`src/rtl/control_sequencer_if.sv`:
```
// rtl/control_sequencer_if.sv - control bundle between the sequencer and the 32-bit datapath
interface control_sequencer_if #(
  parameter int OPW = 5
);
  // datapath status into the sequencer
  logic [OPW-1:0] Opcode;
  logic           MemReady;
  logic           Stop;

  // bus drive selects
  logic PCout, Zlowout, Zhighout, MDRout, Cout, BAout;
  // register loads
  logic MARin, PCin, MDRin, IRin, Yin, Zin, HIin, LOin;
  // register-select decode strobes
  logic Gra, Grb, Grc, Rin, Rout;
  // PC increment and memory strobes
  logic IncPC, Read, Write;
  logic [OPW-1:0] CONTROL;
  logic           Run;

  modport master (
    input  Opcode, MemReady, Stop,
    output PCout, Zlowout, Zhighout, MDRout, Cout, BAout,
    output MARin, PCin, MDRin, IRin, Yin, Zin, HIin, LOin,
    output Gra, Grb, Grc, Rin, Rout,
    output IncPC, Read, Write, CONTROL, Run
  );

  modport slave (
    output Opcode, MemReady, Stop,
    input  PCout, Zlowout, Zhighout, MDRout, Cout, BAout,
    input  MARin, PCin, MDRin, IRin, Yin, Zin, HIin, LOin,
    input  Gra, Grb, Grc, Rin, Rout,
    input  IncPC, Read, Write, CONTROL, Run
  );
endinterface

```
`src/rtl/control_sequencer.sv`:
```
// rtl/control_sequencer.sv - hardwired Moore control sequencer for the bus-based 32-bit datapath
module control_sequencer #(
  parameter int             OPW    = 5,
  parameter logic [OPW-1:0] ADD_OP = 5'b00011
) (
  input  logic                Clock,
  input  logic                Clear,
  control_sequencer_if.master bus
);

  // Each instruction class gets its own T5..T8 states so later steps need no re-decode.
  localparam logic [4:0] S_RST  = 5'd0;
  localparam logic [4:0] S_T0   = 5'd1;
  localparam logic [4:0] S_T1   = 5'd2;
  localparam logic [4:0] S_T2   = 5'd3;
  localparam logic [4:0] S_T3   = 5'd4;
  localparam logic [4:0] S_T4   = 5'd5;
  localparam logic [4:0] S_HALT = 5'd6;
  localparam logic [4:0] S_ALU5 = 5'd7;
  localparam logic [4:0] S_ALU6 = 5'd8;
  localparam logic [4:0] S_MD5  = 5'd9;
  localparam logic [4:0] S_MD6  = 5'd10;
  localparam logic [4:0] S_MD7  = 5'd11;
  localparam logic [4:0] S_AI5  = 5'd12;
  localparam logic [4:0] S_AI6  = 5'd13;
  localparam logic [4:0] S_LD5  = 5'd14;
  localparam logic [4:0] S_LD6  = 5'd15;
  localparam logic [4:0] S_LD7  = 5'd16;
  localparam logic [4:0] S_LD8  = 5'd17;
  localparam logic [4:0] S_ST5  = 5'd18;
  localparam logic [4:0] S_ST6  = 5'd19;
  localparam logic [4:0] S_ST7  = 5'd20;
  localparam logic [4:0] S_ST8  = 5'd21;

  localparam logic [OPW-1:0] OP_LD   = 5'b00000;
  localparam logic [OPW-1:0] OP_ST   = 5'b00010;
  localparam logic [OPW-1:0] OP_ADD  = 5'b00011;
  localparam logic [OPW-1:0] OP_SUB  = 5'b00100;
  localparam logic [OPW-1:0] OP_AND  = 5'b00101;
  localparam logic [OPW-1:0] OP_OR   = 5'b00110;
  localparam logic [OPW-1:0] OP_ADDI = 5'b01100;
  localparam logic [OPW-1:0] OP_MUL  = 5'b01111;
  localparam logic [OPW-1:0] OP_DIV  = 5'b10000;
  localparam logic [OPW-1:0] OP_HALT = 5'b11011;

  logic [4:0]     state;
  logic [4:0]     nxt;
  logic [4:0]     boundary;
  logic [OPW-1:0] op_q;
  logic           op_alu, op_md, op_addi, op_ld, op_st, op_halt;

  // Opcode class decode; only consumed while in T4.
  always_comb begin
    op_alu  = (bus.Opcode == OP_ADD) || (bus.Opcode == OP_SUB) ||
              (bus.Opcode == OP_AND) || (bus.Opcode == OP_OR);
    op_md   = (bus.Opcode == OP_MUL) || (bus.Opcode == OP_DIV);
    op_addi = (bus.Opcode == OP_ADDI);
    op_ld   = (bus.Opcode == OP_LD);
    op_st   = (bus.Opcode == OP_ST);
    op_halt = (bus.Opcode == OP_HALT);
  end

  // Next-state logic; every instruction end goes through the Stop check.
  always_comb begin
    boundary = bus.Stop ? S_HALT : S_T0;
    nxt      = state;
    case (state)
      S_RST:  nxt = S_T0;
      S_T0:   nxt = S_T1;
      S_T1:   nxt = S_T2;
      S_T2:   nxt = bus.MemReady ? S_T3 : S_T2;
      S_T3:   nxt = S_T4;
      S_T4: begin
        if (op_alu)       nxt = S_ALU5;
        else if (op_md)   nxt = S_MD5;
        else if (op_addi) nxt = S_AI5;
        else if (op_ld)   nxt = S_LD5;
        else if (op_st)   nxt = S_ST5;
        else if (op_halt) nxt = S_HALT;
        else              nxt = boundary;
      end
      S_HALT: nxt = S_HALT;
      S_ALU5: nxt = S_ALU6;
      S_ALU6: nxt = boundary;
      S_MD5:  nxt = S_MD6;
      S_MD6:  nxt = S_MD7;
      S_MD7:  nxt = boundary;
      S_AI5:  nxt = S_AI6;
      S_AI6:  nxt = boundary;
      S_LD5:  nxt = S_LD6;
      S_LD6:  nxt = S_LD7;
      S_LD7:  nxt = bus.MemReady ? S_LD8 : S_LD7;
      S_LD8:  nxt = boundary;
      S_ST5:  nxt = S_ST6;
      S_ST6:  nxt = S_ST7;
      S_ST7:  nxt = S_ST8;
      S_ST8:  nxt = bus.MemReady ? boundary : S_ST8;
      default: nxt = S_RST;
    endcase
  end

  // State register plus the opcode captured on leaving T4 for the T5 ALU code.
  always_ff @(posedge Clock) begin
    if (Clear) begin
      state <= S_RST;
      op_q  <= '0;
    end else begin
      state <= nxt;
      if (state == S_T4) op_q <= bus.Opcode;
    end
  end

  // Moore output decode; T4 also looks at the IR opcode, which is stable throughout T4.
  always_comb begin
    bus.PCout = 1'b0; bus.Zlowout = 1'b0; bus.Zhighout = 1'b0;
    bus.MDRout = 1'b0; bus.Cout = 1'b0; bus.BAout = 1'b0;
    bus.MARin = 1'b0; bus.PCin = 1'b0; bus.MDRin = 1'b0; bus.IRin = 1'b0;
    bus.Yin = 1'b0; bus.Zin = 1'b0; bus.HIin = 1'b0; bus.LOin = 1'b0;
    bus.Gra = 1'b0; bus.Grb = 1'b0; bus.Grc = 1'b0; bus.Rin = 1'b0; bus.Rout = 1'b0;
    bus.IncPC = 1'b0; bus.Read = 1'b0; bus.Write = 1'b0;
    bus.CONTROL = '0;
    bus.Run = (state != S_RST) && (state != S_HALT);
    case (state)
      S_T0: begin
        bus.PCout = 1'b1; bus.MARin = 1'b1; bus.IncPC = 1'b1; bus.Zin = 1'b1;
      end
      S_T1: begin
        bus.Zlowout = 1'b1; bus.PCin = 1'b1;
      end
      S_T2: begin
        bus.Read = 1'b1; bus.MDRin = 1'b1;
      end
      S_T3: begin
        bus.MDRout = 1'b1; bus.IRin = 1'b1;
      end
      S_T4: begin
        if (op_alu || op_addi) begin
          bus.Grb = 1'b1; bus.Rout = 1'b1; bus.Yin = 1'b1;
        end else if (op_md) begin
          bus.Gra = 1'b1; bus.Rout = 1'b1; bus.Yin = 1'b1;
        end else if (op_ld || op_st) begin
          bus.Grb = 1'b1; bus.BAout = 1'b1; bus.Yin = 1'b1;
        end
      end
      S_ALU5: begin
        bus.Grc = 1'b1; bus.Rout = 1'b1; bus.Zin = 1'b1; bus.CONTROL = op_q;
      end
      S_ALU6, S_AI6: begin
        bus.Zlowout = 1'b1; bus.Gra = 1'b1; bus.Rin = 1'b1;
      end
      S_MD5: begin
        bus.Grb = 1'b1; bus.Rout = 1'b1; bus.Zin = 1'b1; bus.CONTROL = op_q;
      end
      S_MD6: begin
        bus.Zlowout = 1'b1; bus.LOin = 1'b1;
      end
      S_MD7: begin
        bus.Zhighout = 1'b1; bus.HIin = 1'b1;
      end
      S_AI5, S_LD5, S_ST5: begin
        bus.Cout = 1'b1; bus.Zin = 1'b1; bus.CONTROL = ADD_OP;
      end
      S_LD6, S_ST6: begin
        bus.Zlowout = 1'b1; bus.MARin = 1'b1;
      end
      S_LD7: begin
        bus.Read = 1'b1; bus.MDRin = 1'b1;
      end
      S_LD8: begin
        bus.MDRout = 1'b1; bus.Gra = 1'b1; bus.Rin = 1'b1;
      end
      S_ST7: begin
        bus.Gra = 1'b1; bus.Rout = 1'b1; bus.MDRin = 1'b1;
      end
      S_ST8: begin
        bus.Write = 1'b1;
      end
      default: ;
    endcase
  end

endmodule
```
`src/flat_wrapper.sv`:
```
// flat-port wrapper written by rule: the top's interface ports become plain ports
module control_sequencer_flat 
#(
  parameter int             OPW    = 5,
  parameter logic [OPW-1:0] ADD_OP = 5'b00011
)
  (Clock, Clear, bus_Opcode, bus_MemReady, bus_Stop, bus_PCout, bus_Zlowout, bus_Zhighout, bus_MDRout, bus_Cout, bus_BAout, bus_MARin, bus_PCin, bus_MDRin, bus_IRin, bus_Yin, bus_Zin, bus_HIin, bus_LOin, bus_Gra, bus_Grb, bus_Grc, bus_Rin, bus_Rout, bus_IncPC, bus_Read, bus_Write, bus_CONTROL, bus_Run);
  control_sequencer_if #(.OPW(OPW)) bus_i ();
  input  logic Clock;
  input  logic Clear;
  input wire logic [$bits(bus_i.Opcode)-1:0] bus_Opcode;
  input wire logic [$bits(bus_i.MemReady)-1:0] bus_MemReady;
  input wire logic [$bits(bus_i.Stop)-1:0] bus_Stop;
  output wire logic [$bits(bus_i.PCout)-1:0] bus_PCout;
  output wire logic [$bits(bus_i.Zlowout)-1:0] bus_Zlowout;
  output wire logic [$bits(bus_i.Zhighout)-1:0] bus_Zhighout;
  output wire logic [$bits(bus_i.MDRout)-1:0] bus_MDRout;
  output wire logic [$bits(bus_i.Cout)-1:0] bus_Cout;
  output wire logic [$bits(bus_i.BAout)-1:0] bus_BAout;
  output wire logic [$bits(bus_i.MARin)-1:0] bus_MARin;
  output wire logic [$bits(bus_i.PCin)-1:0] bus_PCin;
  output wire logic [$bits(bus_i.MDRin)-1:0] bus_MDRin;
  output wire logic [$bits(bus_i.IRin)-1:0] bus_IRin;
  output wire logic [$bits(bus_i.Yin)-1:0] bus_Yin;
  output wire logic [$bits(bus_i.Zin)-1:0] bus_Zin;
  output wire logic [$bits(bus_i.HIin)-1:0] bus_HIin;
  output wire logic [$bits(bus_i.LOin)-1:0] bus_LOin;
  output wire logic [$bits(bus_i.Gra)-1:0] bus_Gra;
  output wire logic [$bits(bus_i.Grb)-1:0] bus_Grb;
  output wire logic [$bits(bus_i.Grc)-1:0] bus_Grc;
  output wire logic [$bits(bus_i.Rin)-1:0] bus_Rin;
  output wire logic [$bits(bus_i.Rout)-1:0] bus_Rout;
  output wire logic [$bits(bus_i.IncPC)-1:0] bus_IncPC;
  output wire logic [$bits(bus_i.Read)-1:0] bus_Read;
  output wire logic [$bits(bus_i.Write)-1:0] bus_Write;
  output wire logic [$bits(bus_i.CONTROL)-1:0] bus_CONTROL;
  output wire logic [$bits(bus_i.Run)-1:0] bus_Run;
  assign bus_i.Opcode = bus_Opcode;
  assign bus_i.MemReady = bus_MemReady;
  assign bus_i.Stop = bus_Stop;
  assign bus_PCout = bus_i.PCout;
  assign bus_Zlowout = bus_i.Zlowout;
  assign bus_Zhighout = bus_i.Zhighout;
  assign bus_MDRout = bus_i.MDRout;
  assign bus_Cout = bus_i.Cout;
  assign bus_BAout = bus_i.BAout;
  assign bus_MARin = bus_i.MARin;
  assign bus_PCin = bus_i.PCin;
  assign bus_MDRin = bus_i.MDRin;
  assign bus_IRin = bus_i.IRin;
  assign bus_Yin = bus_i.Yin;
  assign bus_Zin = bus_i.Zin;
  assign bus_HIin = bus_i.HIin;
  assign bus_LOin = bus_i.LOin;
  assign bus_Gra = bus_i.Gra;
  assign bus_Grb = bus_i.Grb;
  assign bus_Grc = bus_i.Grc;
  assign bus_Rin = bus_i.Rin;
  assign bus_Rout = bus_i.Rout;
  assign bus_IncPC = bus_i.IncPC;
  assign bus_Read = bus_i.Read;
  assign bus_Write = bus_i.Write;
  assign bus_CONTROL = bus_i.CONTROL;
  assign bus_Run = bus_i.Run;
  control_sequencer #(.OPW(OPW), .ADD_OP(ADD_OP)) u_core (.Clock(Clock), .Clear(Clear), .bus(bus_i));
endmodule
```
`config.mk`:
```
export PLATFORM = ihp-sg13g2
export DESIGN_NAME = control_sequencer_flat
export DESIGN_NICKNAME = d
export VERILOG_FILES = /design/src/rtl/control_sequencer_if.sv /design/src/rtl/control_sequencer.sv /design/src/flat_wrapper.sv
export SDC_FILE = /design/constraint.sdc
export NUM_CORES = 1
export LEC_CHECK = 0
export BUFFER_PORTS_ARGS = -buffer_cell sg13g2_buf_1
export CAP_MARGIN = 40
export CORE_MARGIN = 18
export CORE_UTILIZATION = 62
export DETAILED_ROUTE_END_ITERATION = 8
export PLACE_DENSITY_LB_ADDON = 0.05
export SETUP_SLACK_MARGIN = 0.1
export SYNTH_ARGS = -nofsm -noshare
export SYNTH_HDL_FRONTEND = slang
export SYNTH_SLANG_ARGS = --single-unit
```
`constraint.sdc`:
```
create_clock -name Clock -period 2.2 [get_ports Clock]
set_input_delay 0.22 -clock Clock [delete_from_list [all_inputs] [get_ports Clock]]
set_output_delay 0.22 -clock Clock [all_outputs]
set_load 0.02 [all_outputs]
```
# Word-level counts from Yosys, hierarchy flattened
# Index checks and enable logic that the tools add are counted.
[word_totals]
register_bits = 10
latch_bits = 0
ramBits = 0
mem_bits_ro = 0
input_bits = 9
output_inout_bits = 28
wordCells = 96
mem_count = 0
[op_classes]
n_addsub = 0
multipliers = 0
div_mod_pow = 0
magnitude_cmp = 0
n_eq_ne = 31
shift = 0
mux = 41
bitwise_logic = 0
reduce_logical = 22
[ops]
columns = ["op", "count"]
rows = [
  ["$pmux 5 s19", 1],
  ["$eq 5x4->1 const B", 10],
  ["$eq 5x5->1 const B", 8],
  ["$eq 5x3->1 const B", 7],
  ["$mux 5", 7],
  ["$mux 1", 27],
  ["$eq 5x2->1 const B", 4],
  ["$reduce_or 3->1", 5],
  ["$reduce_or 6->1", 2],
  ["$logic_not 5->1", 2],
  ["$pmux 5 s2", 1],
  ["$reduce_or 4->1", 2],
  ["$logic_or 1x1->1", 6],
  ["$mux 3", 2],
  ["$pmux 1 s2", 3],
  ["$reduce_or 2->1", 3],
  ["$eq 5x1->1 const B", 1],
  ["$ne 5x3->1 const B", 1],
  ["$reduce_bool 5->1", 1],
  ["$logic_and 1x1->1", 1],
]

# Logic depth before layout (Yosys ltp)
# Gate-level depths: netlist (run 1).
[logic_depth]
word_depth = 8
mapped_depth = 8
depth_no_buf = 6

# Least setup slack after synthesis (run 1)
# OpenSTA, ideal clock, no wires.
[synth_path]
path_type = "reg2out"
from = "reg u_core.state[1]"
to = "out bus_CONTROL[0]"
arrival_ps = 991
required_ps = 1980
setup_slack_ps = 989
stages_incl_launch_ff = 6
n_path_buf = 2
cell_sequence = "dfrbpq_1 > buf_2 > buf_1 > nand3_1 > a21oi_1 > a21o_1"
[synth_via]
elab_chain_cells = 3
elab_cells_between_ends = 8
cone_classes = "5 x eq/ne; 1 x mux; 2 x reduce/logical"
[synth_lines]
columns = ["element", "line", "rtl"]
rows = [
  ["start: declaration", "control_sequencer.sv:46", "logic [4:0] state;"],
  ["start signal: assignment", "control_sequencer.sv:108", "state <= nxt;"],
  ["$eq 5x4->1, or another cell as far along", "control_sequencer.sv:123", "case (state)"],
  ["$reduce_or 3->1 / $reduce_or 2->1 (equally long branches)", "--", ""],
  ["$pmux 5 s2 (*)", "control_sequencer.sv:123", ""],
  ["end: declaration", "flat_wrapper.sv:36", "output wire logic [$bits(bus_i.CONTROL)-1:0] bus_CONTROL;"],
]
# Every way passes the cells marked *; elsewhere a longest branch is shown, timed or not.

# Worst setup path in the final report (run 1)
[layout_path]
from = "reg u_core.state[2]"
to = "out bus_Zlowout"
[layout_via]
elab_chain_cells = 3
elab_cells_between_ends = 8
cone_classes = "6 x eq/ne; 1 x mux; 1 x reduce/logical"
[layout_lines]
columns = ["element", "line", "rtl"]
rows = [
  ["$eq 5x4->1, or another cell as far along", "control_sequencer.sv:123", ""],
  ["$reduce_or 6->1 (no source line) (*)", "--", ""],
  ["$mux 1 (*)", "control_sequencer.sv:123", ""],
  ["end: declaration", "flat_wrapper.sv:15", "output wire logic [$bits(bus_i.Zlowout)-1:0] bus_Zlowout;"],
]
# Marked as above.

==> impl_metrics.tcl, run 1 <==
set metrics [dict create \
    drv_fanout 0 \
    netlist_area_um2 2730 \
    vias 1846 \
    worstPathArrival_ns 1.36 \
    h-tree-depth 1 \
    yosys_warnings 1 \
    final_core_util_pct 71.2 \
    ys_seq_area_share_pct 17.9 \
    min_path_type "input pin to flop" \
    design.core.area_um2 4230 \
    worstMarginPinSlew_ns 0.277 \
    relSlewSlack_pct 89.0 \
    required_ns 1.98 \
    track_usage_pct 8.35 \
    fmax_ghz 0.632 \
    worst_setup_path_end_kind "output pin" \
    cts_buffers 3 \
    fillers 277 \
    worstPathCellList "buf_1, buf_1, buf_1, and2_1, a21oi_1, o21ai_1, buf_1" \
    grt_pass1_wl_um 10400 \
    setup_viol 0 \
    placed_area_um2 2980 \
    clkTransAtPathRegs_ns 0.06 \
    p_per_area_nw_per_um2 304 \
    ant_nets 0 \
    path_class "flop to output pin" \
    cts_tree "built" \
    syn_to_final_growth_pct 10.2 \
    ctsResizeCount 0 \
    viasPerCell 6.07 \
    totalWireLength_um 6150 \
    dpl.hpwl_um 5010 \
    hold_violations 0 \
    nets 315 \
    clock_sinks 10 \
    stdcell_area_um2 3010 \
    start_kind "flop" \
    p_leak_nw 76.7 \
    io_pins 37 \
    initial_core_util_pct 64.6 \
    grt_setup_unrepaired "no" \
    overflow 0 \
    critPathMaxFanout 8 \
    final_layout_size_suffix_gt1_share_pct 2.63 \
    first_global_vias 1773 \
    core.rowCount 17 \
    grt_max_degree 9 \
    seqCellArea_um2 490 \
    gp_congestion 0.510 \
    antenna_found_initial 0 \
    drc 0 \
    rr_worst_depth 9 \
    drtIter0Drc 152 \
    clk_latency_ns 0.16 \
    cpMaxStageDelayCell "dfrbpq_1" \
    finalCritPeriodShare_pct 71.9 \
    slowest_delay_ns 0.22 \
    die_x_um 102 \
    taps 0 \
    ctsLongestPathBuffers 2 \
    syn_avg_cell_area_um2 10.8 \
    ctsHoldBuffers 0 \
    maxCapViolations 0 \
    period_minus_slack_ns 1.58 \
    synthCells 254 \
    die_area_um2 10500 \
    num_antenna_cells 0 \
    fin_worst_skew_ns 0.00318 \
    cts_setup_buffers 0 \
    die_y_um 102 \
    multi_input_area_um2 1910 \
    outcome "completed" \
    synth_cell_types 33 \
    setup_tns_ns 0 \
    root_buffer "buf_2" \
    routedWlPerCell_um 20.2 \
    ir_drop_mv 1.58 \
    hold_ws_ns 0.252 \
    path_common_cell "buf_1" \
    finalMaxSlewViolations 0 \
    ys_ff_latch 10 \
    worst_hold_path.num_cells 2 \
    firstDrtPassIters 4 \
    placement.io_buffers 36 \
]
==> state kept, by name (all words and copies together) (netlist names) <==
signal and count:
u_core.op_q 5, u_core.state 5
==> through the flow <==
step                      cells  power, mW  setup WS [ns]
after floorplan             263      0.748          0.989
after global placement      301      0.847          0.759
after detailed placement    301      0.852          0.705
after CTS                   304      0.913          0.610
after global routing        304      0.988          0.473
final                       304      0.913          0.617
==> area by class of cell <==
class | count | share of cell area, %
Clock buffer | 3 | 0.905
Timing Repair Buffer | 62 | 15.0
Tie cell | 10 | 2.41
Sequential cell | 10 | 16.3
Multi-Input combinational cell | 209 | 63.6
Inverter | 10 | 1.87
==> logic make-up after synthesis <==
group	count (synthesis)	synth area share (%)
simple gates	126	40.7
compound gates	81	28.1
buf+inv	34	11.8
flops	10	17.9
xor+xnor	1	0.532
mux	1	0.665
other cells	1	0.266
==> placed cells by master, fill, tap and decap left out, types with 9 or more instances in the layout <==
cell type  instances
nand2b_1          13
o21ai_1           32
dfrbpq_1          10
nor2b_1            9
tiehi             10
nand2_1           26
buf_1             62
nor3_1            13
nor2_1            31
a21oi_1           37
and2_1             9
inv_1              9
==> per-layer routing <==
layer / routed length [um] / part of all wire, % / up-vias / global-route usage [%]
Metal5: 0 / 0 / - / 0
Metal4: 305 / 5.0 / 0 / 0.232
Metal3: 2640 / 43 / 63 / 12.2
Metal2: 3200 / 52 / 821 / 22.4
Metal1: - / - / 962 / -
==> synthesized netlist by cell type <==
cell	count	area (um^2)
a21oi_1	37	336
o21ai_1	32	290
nor2_1	31	225
nand2_1	26	189
nand2b_1	13	118
nor3_1	13	118
buf_2	12	109
dfrbpq_1	10	490
and2_1	9	81.6
inv_1	9	49.0
nor2b_1	9	81.6
buf_1	8	58.1
a22oi_1	7	75.9
nand3_1	5	45.4
a21o_1	4	50.8
or2_1	4	36.3
and4_1	3	43.5
nor4_1	3	32.7
buf_4	2	29.0
nand2b_2	2	29.0
nand3b_1	2	25.4
or3_1	2	25.4
a221oi_1	1	14.5
and3_1	1	12.7
buf_16	1	45.4
buf_8	1	23.6
inv_2	1	7.26
mux2_1	1	18.1
nand4_1	1	10.9
nor3_2	1	16.3
nor4_2	1	21.8
tiehi	1	7.26
xnor2_1	1	14.5
==> worst paths after layout <==
path | startpoint | end | slack [ns]
setup / recovery | u_core.state[2] | bus_Zlowout | 0.62
hold / removal | Clear | u_core.op_q[1] | 0.25
setup reg to reg | u_core.state[0] | u_core.state[0] | 0.75
hold reg to reg | u_core.op_q[3] | u_core.op_q[3] | 0.30
==> critical path, delay by kind of cell (launching register included) <==
family                 cells  cell delay, ns
AOI/OAI and AO/OA          2            0.16
and+or+nand+nor            1            0.15
DFF                        1            0.22
buffers and inverters      4            0.68
==> power by group <==
group          switching (mW)  internal [mW]  total, mW
clock network          0.0347         0.0271     0.0618
logic                   0.357          0.192      0.550
registers              0.0204          0.281      0.302
total                   0.412          0.501      0.913
(Power assumes the default switching activity.)
==> inputs of run 2 (changes only) <==
--- a/config.mk
+++ b/config.mk
@@ -8,7 +8,7 @@
 export BUFFER_PORTS_ARGS = -buffer_cell sg13g2_buf_1
 export CAP_MARGIN = 40
 export CORE_MARGIN = 18
-export CORE_UTILIZATION = 62
+export CORE_UTILIZATION = 52
 export DETAILED_ROUTE_END_ITERATION = 8
 export PLACE_DENSITY_LB_ADDON = 0.05
 export SETUP_SLACK_MARGIN = 0.1
==> constraint.sdc (replaced) <==
create_clock -name Clock -period 1.4 [get_ports Clock]
set_input_delay 0.14 -clock Clock [delete_from_list [all_inputs] [get_ports Clock]]
set_output_delay 0.14 -clock Clock [all_outputs]
set_load 0.02 [all_outputs]
==> run 2 against run 1 <==
Design area increased by 6.0%. Via count increased by 1.5%. Register-to-register slack got worse by 0.55 ns. Critical path depth decreased by 1. Worst setup slack got worse by 0.45 ns. Worst hold slack got worse by 0.082 ns. Global-route usage decreased by 1.0 points. Routed wire length increased by 1.1%. Power increased by 71%. Clock-buffer cell count unchanged. Clock power increased by 130%. Critical path type unchanged. Largest cell class unchanged.
==> impl_metrics.tcl, run 2 (synthesis results as in run 1) <==
set metrics [dict create \
    final_cell_mix "buf_1 (59), a21oi_1 (37), o21ai_1 (32), nor2_1 (28), nand2_1 (25)" \
    critPathMaxFanout 8 \
    routedWlPerCell_um 19.6 \
    die_x_um 108 \
    finalMaxSlewViolations 0 \
    grt_max_degree 9 \
    r2r_start "u_core.state[4]" \
    taps 0 \
    outcome "completed" \
    seqCellArea_um2 495 \
    worstSetupEndpoint "bus_Zlowout" \
    relSlewSlack_pct 89.8 \
    die_area_um2 11800 \
    multi_input_area_um2 1930 \
    clkTransAtPathRegs_ns 0.04 \
    fillers 309 \
    placement.io_buffers 36 \
    io_pins 37 \
    rr_worst_depth 7 \
    p_per_area_nw_per_um2 490 \
    fmax_ghz 0.813 \
    firstDrtPassIters 4 \
    drc 0 \
    ff2ff_setup_slack_ns 0.20 \
    die_y_um 108 \
    ctsHoldBuffers 0 \
    design.core.area_um2 4900 \
    cts_buffers 3 \
    ir_drop_mv 4.28 \
    first_global_vias 1791 \
    h-tree-depth 1 \
    startpoint "u_core.state[2]" \
    clk_latency_ns 0.17 \
    syn_to_final_growth_pct 16.8 \
    worstPathArrival_ns 1.09 \
    track_usage_pct 7.31 \
    core.rowCount 18 \
    min_path_type "input pin to flop" \
    worstMarginPinSlew_ns 0.256 \
    ctsLongestPathBuffers 2 \
    finalCritPeriodShare_pct 87.8 \
    num_antenna_cells 0 \
    vias 1874 \
    root_buffer "buf_4" \
    grt_pass1_wl_um 10400 \
    overflow 0 \
    fin_worst_skew_ns 0.00189 \
    gp_congestion 0.484 \
    hold_violations 0 \
    drtIter0Drc 163 \
    totalWireLength_um 6220 \
    top_regs "u_core.op_q (5), u_core.state (5)" \
    p_leak_nw 114 \
    cts_tree "built" \
    setup_viol 0 \
    dpl.hpwl_um 5080 \
    setup_tns_ns 0 \
    viasPerCell 5.91 \
    final_layout_size_suffix_gt1_share_pct 10.4 \
    drv_fanout 0 \
    period_minus_slack_ns 1.23 \
    required_ns 1.26 \
    grt_setup_unrepaired "yes" \
    start_kind "flop" \
    nets 328 \
    path_class "flop to output pin" \
    maxCapViolations 0 \
    initial_core_util_pct 55.7 \
    worst_setup_path_end_kind "output pin" \
    final_common_cell "buf_1" \
    clock_sinks 10 \
    ant_nets 0 \
    hold_ws_ns 0.170 \
    antenna_found_initial 0 \
    r2r_end "u_core.state[0]" \
]
## run 2: cell types whose count changed in the layout (fill, tap and decap cells not counted)
| cell | change |
|---|---|
| dfrbpq_1 | -3 |
| or3_1 | -1 |
| nand2_2 | +1 |
| or3_2 | +1 |
| nor2b_2 | +1 |
| nor2_2 | +3 |
| nand2_1 | -1 |
| nor2_1 | -3 |
| buf_4 | +6 |
| buf_2 | +10 |
| dfrbpq_2 | +3 |
| nor2b_1 | -1 |
| buf_1 | -3 |
## run 2: worst min path at each step
| stage | to | slack, ns | cells after the start | start |
|---|---|---|---|---|
| after floorplan | u_core.op_q[0] | 0.19 | 1 | Clear |
| after global placement | u_core.op_q[3] | 0.29 | 2 | u_core.op_q[3] |
| after detailed placement | u_core.op_q[0] | 0.29 | 2 | u_core.op_q[0] |
| after CTS | u_core.op_q[0] | 0.17 | 2 | Clear |
| after global routing | u_core.op_q[0] | 0.18 | 2 | Clear |
| final | u_core.op_q[0] | 0.17 | 2 | Clear |
## run 2: through the flow
stage / setup slack [ns] / power [mW] / instances / area (um^2) / util (%)
after detailed placement: 0.147 / 1.35 / 309 / 3040 / 62.1
after global placement: 0.187 / 1.35 / 309 / 3040 / 62.1
after floorplan: 0.269 / 1.17 / 263 / 2800 / -
final: 0.171 / 1.56 / 317 / 3190 / 65.1
after CTS: 0.0740 / 1.51 / 315 / 3130 / 64.0
after global routing: 0.0730 / 1.69 / 317 / 3190 / 65.1
## run 2: worst max-delay path: stages (launching register included)
cell and delay (ns):
dfrbpq_2 0.23, buf_2 0.13, buf_2 0.13, and2_1 0.13, a21oi_1 0.08, o21ai_1 0.09, buf_1 0.14
## run 2: metal layers
layer / vias up / GRT usage [%] / wire length (um)
Metal1: 987 / - / -
Metal2: 822 / 19.4 / 3210
Metal4: 0 / 0 / 298
Metal5: - / 0 / 0
Metal3: 65 / 11.0 / 2720
## run 2: final cells by class
cell class / count / area share [%]
Inverter: 10 / 1.76
Sequential cell: 10 / 15.5
Tie cell: 10 / 2.28
Multi-Input combinational cell: 209 / 60.6
Timing Repair Buffer: 75 / 18.5
Clock buffer: 3 / 1.37
## run 2: power by group
part | internal [mW] | switching (mW)
Clock | 0.0786 | 0.0609
Combinational | 0.363 | 0.576
Sequential | 0.448 | 0.0355
## run 2: timing repair
item                                    CTS  global route
gates cloned                              0             0
endpoints found under the setup margin   13            15
setup buffers                             3             2
resized for setup                         9            16
pin swaps                                 1             0
==> inputs of run 3 (changes only) <==
--- a/config.mk
+++ b/config.mk
@@ -11,6 +11,7 @@
 export CORE_UTILIZATION = 52
 export DETAILED_ROUTE_END_ITERATION = 8
 export PLACE_DENSITY_LB_ADDON = 0.05
+export REMOVE_ABC_BUFFERS = 1
 export SETUP_SLACK_MARGIN = 0.1
 export SYNTH_ARGS = -nofsm -noshare
 export SYNTH_HDL_FRONTEND = slang
==> run 3 against run 2 <==
Power grew 2.7%. Sequential share of layout area shrank 0.67 points. Sequential power grew 2%. Combinational power grew 2.3%. Worst hold slack better by 0.014 ns. Flip-flop and latch count unchanged. Critical path depth up 1. Largest cell class unchanged. Highest routed layer unchanged. Clock power up 6%. Non-clock buffer count up 10. Largest power group unchanged. Worst setup slack lost 0.024 ns.
==> impl_metrics.tcl, run 3 (synthesis results as in run 1) <==
set metrics [dict create \
    outcome "completed" \
    design.core.area_um2 4900 \
    hold_ws_ns 0.185 \
    p_leak_nw 107 \
    maxCapViolations 0 \
    gp_congestion 0.552 \
    antenna_found_initial 0 \
    ctsLongestPathBuffers 2 \
    totalWireLength_um 6800 \
    worstPathArrival_ns 1.11 \
    fmax_ghz 0.798 \
    combPwrFrac_pct 59.9 \
    finalCritPeriodShare_pct 89.5 \
    core.rowCount 18 \
    drt-metal2-wl_um 3300 \
    wl_metal4_um 191 \
    vias 1898 \
    final_cells 327 \
    nets 338 \
    worst_hold_path.num_cells 2 \
    grt_max_degree 9 \
    root_buffer "buf_4" \
    seq_power_share_pct 30.9 \
    die_area_um2 11800 \
    taps 0 \
    placement.io_buffers 36 \
    overflow 0 \
    io_pins 37 \
    top_layer "Metal4" \
    routedWlPerCell_um 20.8 \
    rr_worst_depth 7 \
    die_y_um 108 \
    place_ws_ns 0.156 \
    cts_buffers 3 \
    hold_violations 0 \
    period_minus_slack_ns 1.25 \
    drtIter0Drc 102 \
    path_class "flop to output pin" \
    viasPerCell 5.80 \
    setup_tns_ns 0 \
    grt_pass1_wl_um 10700 \
    hp-start "Clear" \
    swShare_pct 43.6 \
    initial_core_util_pct 55.7 \
    r2r_end "u_core.state[2]" \
    critPathMaxFanout 8 \
    placed_area_um2 3090 \
    holdPathEnd "u_core.op_q[3]" \
    dpl.hpwl_um 5220 \
    wl_metal3_um 3310 \
    num_antenna_cells 0 \
    setup_viol 0 \
    ant_nets 0 \
    final_cell_mix "buf_1 (62), a21oi_1 (36), o21ai_1 (32), nor2_1 (29), nand2_1 (25)" \
    fin_worst_skew_ns 0.00494 \
    clock_sinks 10 \
    h-tree-depth 1 \
    stdcell_area_um2 3330 \
    drc 0 \
    worst_setup_path_end_kind "output pin" \
    final_layout_size_suffix_gt1_share_pct 13.8 \
    track_usage_pct 7.66 \
    first_global_vias 1911 \
    p_per_area_nw_per_um2 481 \
    p_switching_mw 0.700 \
    setup_slack_ns 0.147 \
    dp_cells 315 \
    syn_to_final_growth_pct 22.1 \
    start_kind "flop" \
    cts_tree "built" \
    firstDrtPassIters 4 \
    min_path_type "input pin to flop" \
    worstMarginPinSlew_ns 0.208 \
    die_x_um 108 \
    ff2ff_setup_slack_ns 0.25 \
    internal_power_mw 0.905 \
    r2r_start "u_core.state[3]" \
    top_regs "u_core.op_q (5), u_core.state (5)" \
    finalMaxSlewViolations 0 \
    clkTransAtPathRegs_ns 0.04 \
    grt_setup_unrepaired "yes" \
    relSlewSlack_pct 91.7 \
    clkPwrFrac_pct 9.2 \
    final_common_cell "buf_1" \
    drv_fanout 0 \
    required_ns 1.26 \
    ir_drop_mv 3.06 \
    clk_latency_ns 0.18 \
]
[run 3: per-stage QoR]
step	util, %	power, mW
6_report	68.0	1.60
5_1_grt	68.0	1.72
4_1_cts	64.9	1.53
3_5_place_dp	63.1	1.36
3_3_place_gp	63.1	1.36
2_1_floorplan	-	1.05
[run 3: area by class of cell]
type	instances	area [um^2]
inverter	10	58.1
fill	302	1570
tie	10	72.6
sequential	10	495
clock buffer	3	43.5
timing repair buffer	85	699
multi-input combinational	209	1960
[run 3: power groups by stage]
stage	combinational (mW)	sequential, mW	clock [mW]
floorplan	0.496	0.556	0
global placement	0.866	0.493	0
detailed placement	0.869	0.493	0
CTS	0.893	0.495	0.141
global route	1.06	0.501	0.162
finish	0.961	0.496	0.148
[run 3: timing repair]
action / in CTS / in global routing
setup buffers: 3 / 6
hold buffers: 0 / 0
setup endpoints to repair: 12 / 18
pin swaps: 1 / 2
gates resized for setup: 9 / 29
[run 3: worst max-delay path by stage]
stage	startpoint	endpoint	slack [ns]	cells past startpoint
finish	u_core.state[2]	bus_MDRout	0.15	7
global route	u_core.state[2]	bus_MDRout	0.07	7
CTS	u_core.state[4]	bus_Rin	0.11	7
detailed placement	bus_Opcode[3]	bus_Gra	0.16	8
global placement	bus_Opcode[4]	bus_Gra	0.16	8
floorplan	u_core.state[2]	u_core.state[4]	-0.008	5
[run 3: critical path, stage by stage (launching register included)]
cell and delay [ns]:
dfrbpq_1 0.23, buf_4 0.14, buf_2 0.12, buf_2 0.11, nand2_1 0.07, o21ai_1 0.05, and2_1 0.10, buf_1 0.12
[run 3: routing by layer]
metal   track usage [%]  vias up
Metal1                -     1011
Metal2             17.9      843
Metal3             13.3       44
Metal4                0        0
Metal5                0        -
